--- src/rtl/cpu_mem_arbiter_pkg.sv ---
// Shared types for cpu_mem_arbiter: FSM state encoding, watchdog width and
// a small helper deciding whether a CPU step needs a data access.
package cpu_mem_arbiter_pkg;

  typedef enum logic [1:0] {
    ST_IDLE  = 2'd0,
    ST_FETCH = 2'd1,
    ST_DATA  = 2'd2,
    ST_DONE  = 2'd3
  } arb_state_e;

  // Watchdog counter width; TIMEOUT must fit in this many bits.
  localparam int WDOG_W = 16;

  // A step needs a data phase for a load, a store, or both.
  function automatic logic needs_data(input logic rd, input logic [3:0] wr);
    return rd | (|wr);
  endfunction

endpackage

--- src/rtl/cpu_mem_arbiter_fetch_buf.sv ---
// Single-entry fetch buffer (tag, word, valid). Filled on every fetch ack,
// invalidated by a data write to the buffered word or by reset.
// Only compiled when ARB_FETCH_BUF_EN is defined, matching its only user.
`ifdef ARB_FETCH_BUF_EN
module cpu_mem_arbiter_fetch_buf (
  input  logic        i_clk,
  input  logic        i_rst,
  input  logic        fill_i,
  input  logic [29:0] fill_tag_i,
  input  logic [31:0] fill_word_i,
  input  logic        inv_i,
  input  logic [29:0] inv_tag_i,
  input  logic [29:0] look_tag_i,
  output logic        hit_o,
  output logic [31:0] word_o
);

  logic [29:0] tag_q;
  logic [31:0] word_q;
  logic        vld_q;

  // Entry register: fill wins; fill and invalidate never coincide (different FSM states).
  always_ff @(posedge i_clk) begin
    if (i_rst) begin
      tag_q  <= '0;
      word_q <= '0;
      vld_q  <= 1'b0;
    end else if (fill_i) begin
      tag_q  <= fill_tag_i;
      word_q <= fill_word_i;
      vld_q  <= 1'b1;
    end else if (inv_i && (inv_tag_i == tag_q)) begin
      vld_q  <= 1'b0;
    end
  end

  assign hit_o  = vld_q && (look_tag_i == tag_q);
  assign word_o = word_q;

endmodule
`endif

--- src/rtl/cpu_mem_arbiter.sv ---
// cpu_mem_arbiter: sequences one instruction fetch and an optional data access
// per CPU step over a single memory bus, then pulses both CPU valids for one cycle.
// Optional single-entry fetch buffer enabled with `define ARB_FETCH_BUF_EN.
module cpu_mem_arbiter
  import cpu_mem_arbiter_pkg::*;
#(
  parameter int TIMEOUT   = 255,
  parameter bit RST_FETCH = 1'b1
) (
  input  logic        i_clk,
  input  logic        i_rst,
  input  logic        i_start,
  input  logic [31:0] i_addr_i,
  output logic [31:0] o_data_i,
  output logic        o_valid_i,
  input  logic [31:0] i_addr_d,
  input  logic [31:0] i_data_wr_d,
  input  logic [3:0]  i_wr_d,
  input  logic        i_rd_d,
  output logic [31:0] o_data_rd_d,
  output logic        o_valid_d,
  output logic        o_mem_req,
  output logic [31:0] o_mem_addr,
  output logic [31:0] o_mem_wdata,
  output logic [3:0]  o_mem_we,
  input  logic        i_mem_ack,
  input  logic [31:0] i_mem_rdata,
  output logic        o_bus_err
);

  arb_state_e        state_q, state_d;
  logic [WDOG_W-1:0] wdog_q, wdog_d;
  logic [31:0]       data_i_q, data_i_d;
  logic [31:0]       data_rd_q, data_rd_d;
  logic              bus_err_q, bus_err_d;
  logic              timeout;
  logic              done;
  logic              buf_hit;
  logic [31:0]       buf_word;

  // Watchdog expiry: this cycle counts as a completion with the bus request dropped.
  assign timeout = (TIMEOUT != 0) && (wdog_q == WDOG_W'(TIMEOUT));

`ifdef ARB_FETCH_BUF_EN
  logic buf_fill, buf_inv;
  assign buf_fill = (state_q == ST_FETCH) && !buf_hit && !timeout && i_mem_ack;
  assign buf_inv  = (state_q == ST_DATA) && (i_mem_ack || timeout) && (|i_wr_d);

  cpu_mem_arbiter_fetch_buf u_fetch_buf (
    .i_clk       (i_clk),
    .i_rst       (i_rst),
    .fill_i      (buf_fill),
    .fill_tag_i  (i_addr_i[31:2]),
    .fill_word_i (i_mem_rdata),
    .inv_i       (buf_inv),
    .inv_tag_i   (i_addr_d[31:2]),
    .look_tag_i  (i_addr_i[31:2]),
    .hit_o       (buf_hit),
    .word_o      (buf_word)
  );
`else
  assign buf_hit  = 1'b0;
  assign buf_word = '0;
`endif

  // Next-state, bus outputs and result capture for the step sequencer.
  always_comb begin
    state_d     = state_q;
    wdog_d      = '0;
    data_i_d    = data_i_q;
    data_rd_d   = data_rd_q;
    bus_err_d   = bus_err_q;
    done        = 1'b0;
    o_mem_req   = 1'b0;
    o_mem_addr  = '0;
    o_mem_wdata = '0;
    o_mem_we    = '0;
    case (state_q)
      ST_IDLE: begin
        if (RST_FETCH || i_start) state_d = ST_FETCH;
      end
      ST_FETCH: begin
        o_mem_addr = i_addr_i;
        o_mem_req  = !buf_hit && !timeout;
        if (buf_hit) begin
          data_i_d = buf_word;
          done     = 1'b1;
        end else if (timeout) begin
          data_i_d  = '0;
          bus_err_d = 1'b1;
          done      = 1'b1;
        end else if (i_mem_ack) begin
          data_i_d = i_mem_rdata;
          done     = 1'b1;
        end else if (TIMEOUT != 0) begin
          wdog_d = wdog_q + WDOG_W'(1);
        end
        if (done) state_d = needs_data(i_rd_d, i_wr_d) ? ST_DATA : ST_DONE;
      end
      ST_DATA: begin
        o_mem_addr  = i_addr_d;
        o_mem_wdata = i_data_wr_d;
        o_mem_we    = i_wr_d;
        o_mem_req   = !timeout;
        if (timeout) begin
          if (i_rd_d) data_rd_d = '0;
          bus_err_d = 1'b1;
          done      = 1'b1;
        end else if (i_mem_ack) begin
          if (i_rd_d) data_rd_d = i_mem_rdata;
          done = 1'b1;
        end else if (TIMEOUT != 0) begin
          wdog_d = wdog_q + WDOG_W'(1);
        end
        if (done) state_d = ST_DONE;
      end
      ST_DONE: begin
        state_d = ST_FETCH;
      end
      default: state_d = ST_IDLE;
    endcase
  end

  // State and result registers; synchronous reset discards any in-flight access.
  always_ff @(posedge i_clk) begin
    if (i_rst) begin
      state_q   <= ST_IDLE;
      wdog_q    <= '0;
      data_i_q  <= '0;
      data_rd_q <= '0;
      bus_err_q <= 1'b0;
    end else begin
      state_q   <= state_d;
      wdog_q    <= wdog_d;
      data_i_q  <= data_i_d;
      data_rd_q <= data_rd_d;
      bus_err_q <= bus_err_d;
    end
  end

  assign o_valid_i   = (state_q == ST_DONE);
  assign o_valid_d   = (state_q == ST_DONE);
  assign o_data_i    = data_i_q;
  assign o_data_rd_d = data_rd_q;
  assign o_bus_err   = bus_err_q;

endmodule
--- config.mk ---
export PLATFORM = asap7
export DESIGN_NAME = cpu_mem_arbiter
export DESIGN_NICKNAME = d
export VERILOG_FILES = /design/src/rtl/cpu_mem_arbiter_pkg.sv /design/src/rtl/cpu_mem_arbiter_fetch_buf.sv /design/src/rtl/cpu_mem_arbiter.sv
export SDC_FILE = /design/constraint.sdc
export NUM_CORES = 1
export LEC_CHECK = 0
export BUFFER_PORTS_ARGS = -buffer_cell BUFx2_ASAP7_75t_R
export CELL_PAD_IN_SITES_DETAIL_PLACEMENT = 1
export CELL_PAD_IN_SITES_GLOBAL_PLACEMENT = 2
export CORE_UTILIZATION = 29
export CORNER = BC
export CTS_CLUSTER_SIZE = 10
export DETAILED_ROUTE_END_ITERATION = 8
export HOLD_SLACK_MARGIN = 5.0
export PLACE_DENSITY_LB_ADDON = 0.1
export SLEW_MARGIN = 15
export SYNTH_ARGS = -nofsm -noshare
export SYNTH_HDL_FRONTEND = slang
export SYNTH_SLANG_ARGS = --single-unit
--- constraint.sdc ---
# times in ps, capacitances in fF
create_clock -name i_clk -period 220 [get_ports i_clk]
set_clock_uncertainty 5 [all_clocks]
set_input_delay 11 -clock i_clk [delete_from_list [all_inputs] [get_ports i_clk]]
set_output_delay 11 -clock i_clk [all_outputs]
set_load 1 [all_outputs]
==> impl_results.md, run 1 <==
* Final setup margin at -1.05 ps
* H-tree lvl count at 3
* CTS buffer count at 9
* Hold Fails Final Rpt at 0
* Reg clk slew, reported paths at 22 ps
* Worst-case clock buffer depth at 2
* TritonCTS clock tree: done
* DRC Markers at 0
* CTS Sinks at between 80 and 90
* Simple-gate area share of the yosys netlist at 30.4%
* Clk Latency, worst-skew pair at 50 ps
* WL final at roughly 3.0 mm
* DP HPWL at 2.21 mm
* Pre-CTS WS at approximately 14 ps
* Syn nets at between 800 and 900
* Post-synthesis compound-gate area fraction at between 20% and 30%
* Unrepaired setup endpoints after global routing: true
* Die Width at ~19 um
* Mapped Avg Cell Area at between 0.1 and 0.15 um2
* Top post-synthesis cells by area: DFFHQNx1 29%, BUFx2 6.0%, AO221x1 5.8%
* Max_cap viols at 0
* Remaining antenna violation count at 0
* Post-synthesis xor/xnor area fraction at less than 1%
* Yosys cell types at 31
* Yosys reg bits at 83
* Static leakage at approximately 0.073 uW
* Critical path class: reg2reg
* Share of layout cells above drive strength 1 at between 50% and 60%
* Adder-Cell Fraction of Synth Area at 0%
* Row cnt at just over 60
* WP data arrival at 266 ps
* CTS root buf: BUFx4
* Crit share post-route at 100%
* Initial Utilization at between 20% and 30%
* Fin. max-slew vios at 0
* WP data required at roughly 270 ps
* M4 WL at 218 um
* Critical Path End Type: flop
* Initial DRC count at roughly 210
* Wire length on M2 at roughly 1.2 mm
* Number of global-route vias before repair at 8279
* Die Ht at approximately 19 um
* Nets at 1200
* Fill cells at 1967
* Drt wl/cell at around 2.5 um
* First-pass GRT wire length at around 4.5 mm
* Sequential-to-total area share from yosys stat at a little under 30%
* Failing checks: setup timing
* GRT Util Overall at between 9 and 10%
* Maximum vdd ir drop at slightly above 0.004 V
* Fin Setup TNS at -2.11 ps
* Final setup violation count at 6
* Result of the run: complete, but fails checks
* Max-slew headroom at 53.2%
* Die footprint at approximately 360 um2
* M3 Wirelength at roughly 1.3 mm
* Min-Delay Path Class: in2reg
* Mapped cell area at approximately 83 um2
* Layout area overhead at 37.6%
* Core ar. at between 200 and 300 um2
* Largest net degree at the start of global routing at a little under 60
* Gate Count Post-Synth at approximately 700
* Pwr/cell area at between 10000 and 15000 nW/um2
* Critical Path Fanout Max at 38
* Vias at between 8000 and 9000
* Largest family of logic cells by synthesized area: simple AND/OR/NAND/NOR gates
* Aggregate global routing overflow at 0
* N_diodes at 0
* Fin crit period at 221 ps
* Fmax at 4.52 GHz
* Routability cong. at approximately 0.56
* I/O pin count at ~270
* Synth warn at 1
* Slew @ Worst Pin at ~150 ps
* Synth top area share at about 29%
* PortBufs at between 200 and 300
* Startpoint types: flop
* DR vias/cell at approximately 7
* Pre-antenna DRT Iters at 4
* Synth area leader: DFFHQNx1
==> flip-flops by register name (all words and copies together) (netlist names) <==
register	count
wdog_q	16
o_data_rd_d	32
o_bus_err	1
state_q	2
o_data_i	32
==> worst paths after layout <==
kind | startpoint | end | slack (ps) | cells past startpoint
setup / recovery | wdog_q[3]$_SDFF_PP0_ | o_data_rd_d[6]$_SDFFE_PP0P_ | -1 | 5
hold / removal | i_mem_rdata[3] | o_data_rd_d[3]$_SDFFE_PP0P_ | 6 | 5
hold reg to reg | wdog_q[7]$_SDFF_PP0_ | wdog_q[7]$_SDFF_PP0_ | 42 | 2
setup reg to reg | wdog_q[3]$_SDFF_PP0_ | o_data_rd_d[6]$_SDFFE_PP0P_ | -1 | 5
==> worst max-delay path: stages (launching register included) <==
cell and delay, ps:
DFFHQNx1 43, OR5x1 43, NOR2x2 17, BUFx6f 23, AOI21x1 18, AO221x1 26
==> layout by cell type (no fill, tap or decap), drive strengths merged <==
cell type,Yosys,final
AOI21,33,33
AND5,1,1
OR5,2,2
AND4,34,34
AND2,38,38
OA21,36,36
DFFHQN,83,83
NAND2,8,8
AO221,33,33
OR3,39,39
OR4,34,34
NOR3,1,1
OAI21,6,6
AO21,1,1
INV,101,105
OA211,2,2
BUF,80,423
XOR2,3,3
AOI22,31,31
NOR2,35,35
AO22,33,33
XNOR2,1,1
AOI221,2,2
AND3,48,48
OR2,36,36
==> cells by family (layout without fill, tap and decap cells) <==
logic type | Yosys count | in the layout
and+or+nand+nor | 276 | 276
xor gates and xnor gates | 4 | 4
AOI/OAI and AO/OA | 177 | 177
DFF | 83 | 83
buffers and inverters | 181 | 528
==> report_power, final <==
group	internal, uW	switching, uW	total, uW
Clock	183	228	411
Sequential	602	16.9	619
Combinational	216	186	402
==> routing by layer <==
layer / track usage [%] / up-vias / share of wire [%]
M7: 0 / - / 0
M6: 0 / 0 / 0
M5: 4.73 / 0 / 8.3
M4: 3.02 / 216 / 7.4
M3: 18.7 / 514 / 45
M2: 21.7 / 4366 / 39
M1: - / 3215 / -
==> layout make-up <==
cell class / count / area (um2) / area share [%]
clock buffers: 12 / 1.50 / 1.31
clock inverters: 4 / 0.365 / 0.318
inverters: 101 / 4.46 / 3.89
multi-input cells: 457 / 48.9 / 42.6
flip-flops and latches: 83 / 24.2 / 21.1
well taps: 124 / 3.62 / 3.15
repair buffers: 411 / 31.7 / 27.6
==> cell usage after synthesis <==
| library cell | n |
|---|---|
| BUFx4 | 1 |
| AOI221x1 | 2 |
| BUFx4f | 2 |
| DFFHQNx1 | 83 |
| INVx1 | 101 |
| XOR2x2 | 3 |
| BUFx6f | 1 |
| AO21x1 | 1 |
| AND4x1 | 34 |
| OR4x1 | 34 |
| NOR2x1 | 34 |
| OR2x2 | 36 |
| NOR2x2 | 1 |
| AND2x2 | 38 |
| OR5x1 | 2 |
| AOI21x1 | 33 |
| BUFx5 | 1 |
| OA211x2 | 2 |
| OA21x2 | 36 |
| OR3x1 | 39 |
| AND3x1 | 48 |
| XNOR2x2 | 1 |
| BUFx2 | 69 |
| AO22x1 | 33 |
| BUFx3 | 6 |
| NAND2x1 | 8 |
| AOI22x1 | 31 |
| OAI21x1 | 6 |
| NOR3x1 | 1 |
| AO221x1 | 33 |
| AND5x1 | 1 |
==> through the flow <==
step                      total power, uW  util [%]  cells  hold WS [ps]  area [um2]
final                                1430      40.6   1192          5.58         115
after global routing                 1470      40.6   1192          5.07         115
after CTS                            1440      40.2   1184          5.01         114
after detailed placement             1010      37.0   1070          34.2         105
after global placement               1010      37.0   1070          33.9         105
after floorplan                       864         -    721          20.1        83.4
==> repair_timing <==
action | 4_1_cts | 5_1_grt
hold buffers | 92 | 0
setup buffers | 6 | 8
gates resized for setup | 6 | 6
endpoints found under the hold margin | 65 | 0
endpoints found under the setup margin | 33 | 57
pin swaps | 3 | 2
No activity file was read; power rests on OpenSTA's default activity.
==> inputs of run 2 (changes only) <==
clock period = 250 ps   (was 220 ps; I/O delays follow)
==> impl_results.md, run 2 (same netlist as run 1, synthesis figures left out) <==
* Remaining antenna violation count at 0 (unchanged)
* Nets at 1168 (-2.7%)
* Fill cells at 1928 (-2.0%)
* CTS buffer count at 9 (unchanged)
* Maximum vdd ir drop at 0.00411 V (-0.40%)
* RR Endpoint: o_data_rd_d[8]$_SDFFE_PP0P_
* M3 Wirelength at 1.29 mm (-3.9%)
* Crit path from: wdog_q[0]$_SDFF_PP0_
* H-tree lvl count at 3 (unchanged)
* Switch Pwr at 362 uW (-16%)
* Routability cong. at 0.548 (-2.2%)
* Unrepaired setup endpoints after global routing: false
* Fin Setup TNS at -1.14 ps (+0.968 ps)
* CTS root buf: BUFx4
* Placed Cells at 1061 (-0.84%)
* Startpoint types: flop
* Largest net degree at the start of global routing at 51 (-14%)
* Core ar. at 283 um2 (unchanged)
* Die Width at 19.0 um (unchanged)
* Final core utilization at 39.7% (-0.90 points)
* R2R depth at 5 (unchanged)
* TritonCTS clock tree: done
* Pwr/cell area at 12100 nW/um2 (-3.3%)
* Commonest non-fill, non-tap cell in the layout: BUFx2
* Slew @ Worst Pin at 214 ps (+64.5 ps)
* CP Capture Point: o_data_rd_d[8]$_SDFFE_PP0P_
* Register area at 24.2 um2 (+0.12%)
* Most frequent cells in the layout: 353 x BUFx2, 99 x INVx1, 80 x DFFHQNx1
* Worst-case clock buffer depth at 2 (unchanged)
* M4 WL at 225 um (+3.2%)
* GRT Util Overall at 9.73% (-0.085 points)
* Hold Fails Final Rpt at 0 (unchanged)
* CTS Sinks at 83 (unchanged)
* Initial Utilization at 29.5% (unchanged)
* I/O pin count at 273 (unchanged)
* Aggregate global routing overflow at 0 (unchanged)
* WP data arrival at 294 ps (+28 ps)
* WP data required at 293 ps (+28 ps)
* Worst hold slack at 7.30 ps (+1.72 ps)
* Max_cap viols at 0 (unchanged)
* PortBufs at 271 (unchanged)
* Critical Path End Type: flop
* Vias at 8301 (-0.12%)
* Flop2flop setup slack at -1 ps (about the same)
* Wire length on M2 at 1.18 mm (+1.9%)
* Max-slew headroom at 33.0% (-20 points)
* Reg clk slew, reported paths at 20 ps (-3 ps)
* Die Ht at 19.0 um (unchanged)
* Filler-free cell count of the finished design at 1160 (-2.7%)
* Drt wl/cell at 2.52 um (+1.5%)
* Row cnt at 62 (unchanged)
* Failing checks: setup timing
* Combinational power share at 25.1% (-3.0 points)
* Static leakage at 0.0704 uW (-4.1%)
* N_diodes at 0 (unchanged)
* Critical Path Fanout Max at 50 (+32%)
* WL final at 2.92 mm (-1.2%)
* Multi-input logic area at 48.8 um2 (-0.15%)
* Die footprint at 359 um2 (unchanged)
* Fin crit period at 251 ps (+30.1 ps)
* First-pass GRT wire length at 4.47 mm (-0.87%)
* DP HPWL at 2.18 mm (-1.3%)
* Fmax at 3.98 GHz (-12%)
* Result of the run: complete, but fails checks
* Power share of the clock group at 34.6% (+5.9 points)
* Final setup margin at -1.14 ps (-0.0943 ps)
* Initial DRC count at 275 (+30%)
* Min-Delay Path Class: in2reg
* Pre-CTS WS at 28.0 ps (+13.8 ps)
* Sequential power share at 40.3% (-2.9 points)
* DR vias/cell at 7.16 (+2.6%)
* Share of layout cells above drive strength 1 at 50.1% (-1.4 points)
* Clk Latency, worst-skew pair at 49 ps (about the same)
* Fraction of power spent switching nets at 26.8% (-3.3 points)
* Number of global-route vias before repair at 8060 (-2.6%)
* Critical path class: reg2reg
* P_int at 992 uW (-0.93%)
* Crit share post-route at 100% (about the same)
* Final setup violation count at 1 (-5)
* DRC Markers at 0 (unchanged)
* Pre-antenna DRT Iters at 4 (unchanged)
* Worst r2r src: wdog_q[0]$_SDFF_PP0_
* Fin. max-slew vios at 0 (unchanged)
* Layout area overhead at 34.6%
run 2: final cells by class:
type | instances | share of cell area, %
clock buffer | 16 | 2.35
multi-input combinational | 457 | 43.5
sequential | 83 | 21.6
timing repair buffer | 379 | 25.3
inverter | 101 | 3.96
tap | 124 | 3.22
run 2: worst max-delay path, cell delays in order, from the launching register on:
cell and delay, ps:
DFFHQNx1 50, OR5x1 41, NOR2x2 17, BUFx6f 23, AOI21x1 20, AO221x1 27
run 2: through the flow:
stage                     instance area (um2)  total power [uW]
after floorplan                          83.4               760
after global placement                    103               878
after detailed placement                  103               881
after CTS                                 112              1360
after global routing                      112              1390
final                                     112              1350
run 2: worst min path at each step:
stage / end / slack, ps / startpoint / depth (start not counted)
2_1_floorplan: o_data_rd_d[0]$_SDFFE_PP0P_ / 22 / i_mem_rdata[0] / 2
3_3_place_gp: o_data_rd_d[2]$_SDFFE_PP0P_ / 36 / i_mem_rdata[2] / 3
3_5_place_dp: o_data_rd_d[14]$_SDFFE_PP0P_ / 36 / i_mem_rdata[14] / 3
4_1_cts: o_data_rd_d[23]$_SDFFE_PP0P_ / 5 / i_mem_rdata[23] / 5
5_1_grt: o_data_rd_d[23]$_SDFFE_PP0P_ / 5 / i_mem_rdata[23] / 5
6_report: o_data_rd_d[23]$_SDFFE_PP0P_ / 7 / i_mem_rdata[23] / 5
run 2: power groups by stage:
stage                     sequential, uW  combinational, uW  clock, uW
after detailed placement             566                315          0
after global routing                 547                358        490
final                                546                339        469
after CTS                            546                342        476
after global placement               566                313          0
after floorplan                      563                197          0
run 2: repair_timing:
action,CTS,global route
pin swaps,0,1
hold endpoints to repair,66,2
gates resized for setup,2,1
setup buffers,0,3
gates cloned,0,0
setup endpoints to repair,1,1
hold buffers,78,2
run 2: metal layers:
layer | vias up | share of wire, % | track usage, %
M5 | 0 | 8.0 | 4.33
M7 | - | 0 | 0
M1 | 3151 | - | -
M2 | 4356 | 40 | 22.5
M6 | 0 | 0 | 0
M3 | 571 | 44 | 17.9
M4 | 223 | 7.7 | 3.10
==> inputs of run 3 (changes only) <==
GPL_TIMING_DRIVEN = 0   (was default)
==> impl_results.md, run 3 (same netlist as run 1, synthesis figures left out) <==
* Number of global-route vias before repair at 7977 (-1.0%)
* M3 Wirelength at 1.30 mm (+0.93%)
* Routability cong. at 0.557 (+1.6%)
* Wire length on M2 at 1.26 mm (+7.2%)
* Most frequent cells in the layout: 413 x BUFx2, 100 x INVx1, 80 x DFFHQNx1
* Largest net degree at the start of global routing at 18 (-65%)
* Static leakage at 0.0722 uW (+2.5%)
* CTS Sinks at 83 (unchanged)
* Die footprint at 359 um2 (unchanged)
* First-pass GRT wire length at 4.46 mm (-0.22%)
* DR vias/cell at 6.91 (-3.4%)
* Pre-CTS WS at 20.3 ps (-7.64 ps)
* Pwr/cell area at 11500 nW/um2 (-4.4%)
* WL final at 3.03 mm (+3.5%)
* WP data required at 233 ps (-60 ps)
* Remaining antenna violation count at 0 (unchanged)
* Critical Path End Type: output pin
* Crit share post-route at 95.5% (-5.0 points)
* Max_cap viols at 0 (unchanged)
* Fin crit period at 239 ps (-12.4 ps)
* I/O pin count at 273 (unchanged)
* CP peak stage delay at 51 ps (about the same)
* Slew @ Worst Pin at 67.7 ps (-147 ps)
* Min-Delay Path Class: in2reg
* N_diodes at 0 (unchanged)
* Startpoint types: flop
* Worst-case clock buffer depth at 2 (unchanged)
* Nets at 1216 (+4.1%)
* Critical Path Fanout Max at 8 (-84%)
* Placed inst area at 107 um2 (+3.1%)
* Maximum vdd ir drop at 0.00344 V (-16%)
* Commonest non-fill, non-tap cell in the layout: BUFx2
* Initial DRC count at 139 (-49%)
* Final setup violation count at 0 (-1)
* DP HPWL at 2.36 mm (+8.5%)
* Share of layout cells above drive strength 1 at 52.2% (+2.1 points)
* Critical path class: reg2out
* CTS root buf: BUFx4
* GRT Util Overall at 9.91% (+0.18 points)
* Hold Fails Final Rpt at 0 (unchanged)
* Clk Latency, worst-skew pair at 49 ps (about the same)
* Worst hold slack at 6.94 ps (-0.353 ps)
* DRC Markers at 0 (unchanged)
* Fmax at 4.19 GHz (+5.2%)
* Fill cells at 2011 (+4.3%)
* Max-slew headroom at 78.8% (+46 points)
* Unrepaired setup endpoints after global routing: false
* Slowest stage cell, crit path: DFFHQNx2
* Layout area overhead at 37.9%
* H-tree lvl count at 3 (unchanged)
* CTS buffer count at 9 (unchanged)
* Final setup margin at 11.2 ps (+12.4 ps)
* Pre-antenna DRT Iters at 4 (unchanged)
* Die Ht at 19.0 um (unchanged)
* Die Width at 19.0 um (unchanged)
* Crit-path cells: OR5x1 > BUFx3 > NOR2x2 > NAND2x2 > OA21x2 > BUFx2
* Final Instance Area at 115 um2 (+2.5%)
* Initial Utilization at 29.5% (unchanged)
* Fin. max-slew vios at 0 (unchanged)
* Row cnt at 62 (unchanged)
* Vias at 8349 (+0.58%)
* WP data arrival at 221 ps (-73 ps)
* TritonCTS clock tree: done
* Reg clk slew, reported paths at 20 ps (about the same)
* PortBufs at 269 (-0.74%)
* Core ar. at 283 um2 (unchanged)
* Result of the run: completed
* Aggregate global routing overflow at 0 (unchanged)
* M4 WL at 209 um (-7.1%)
* Drt wl/cell at 2.51 um (-0.59%)
## run 3: cell count changes in the layout (fill, tap and decap cells not counted), sizes merged
cell,before,now
BUF,395,442
INV,101,102
## run 3: final cells by class
type	instances	area (um2)	share of cell area, %
multi-input combinational	457	48.8	42.5
timing repair buffer	348	25.4	22.1
sequential	83	24.2	21.1
buffer	79	6.09	5.30
inverter	101	4.43	3.85
tap	124	3.62	3.14
clock buffer	15	2.29	1.99
clock inverter	1	0.0729	0.0634
## run 3: metal layers
layer  vias to the layer above  share of wire (%)  track usage, %
M1                        3247                  -               -
M2                        4390                 42            22.8
M3                         481                 43            18.1
M4                         231                6.9            3.30
M5                           0                8.4            4.68
M6                           0                  0               0
M7                           -                  0               0
## run 3: path summary, 6_finish.rpt
check                        from                           end  slack, ps  cells past startpoint
max reg2reg  wdog_q[0]$_SDFF_PP0_          wdog_q[8]$_SDFF_PP0_         23                      6
min               i_mem_rdata[30]  o_data_rd_d[30]$_SDFFE_PP0P_          7                      5
min reg2reg  wdog_q[7]$_SDFF_PP0_          wdog_q[7]$_SDFF_PP0_         41                      2
max          wdog_q[0]$_SDFF_PP0_                     o_mem_req         11                      6
## run 3: repair_timing
action / 4_1_cts / 5_1_grt
resized for setup: 4 / 3
endpoints found under the setup margin: 60 / 25
hold endpoints to repair: 65 / 2
hold buffers: 73 / 2
setup buffers: 0 / 4
pin swaps: 0 / 1
## run 3: worst max-delay path: cells and delay by family, from the launching register on
kind	cells	cell delay, ps
AND/OR/NAND/NOR	3	64
flip-flops	1	51
buffers and inverters	2	33
AO/OA/AOI/OAI	1	17
## run 3: where the power goes
group          total (uW)  internal, uW  switching [uW]
Combinational         354           188             166
Clock                 427           240             186
Sequential            546           530            15.2
Total                1330           959             368
## run 3: metrics by stage
step                std cells  util (%)  TNS (ps)  total power (uW)
floorplan                 721         -         0               760
global placement         1114      37.7         0               896
detailed placement       1114      37.7         0               896
CTS                      1202      40.5    -0.312              1340
global route             1208      40.7         0              1370
finish                   1208      40.7         0              1330
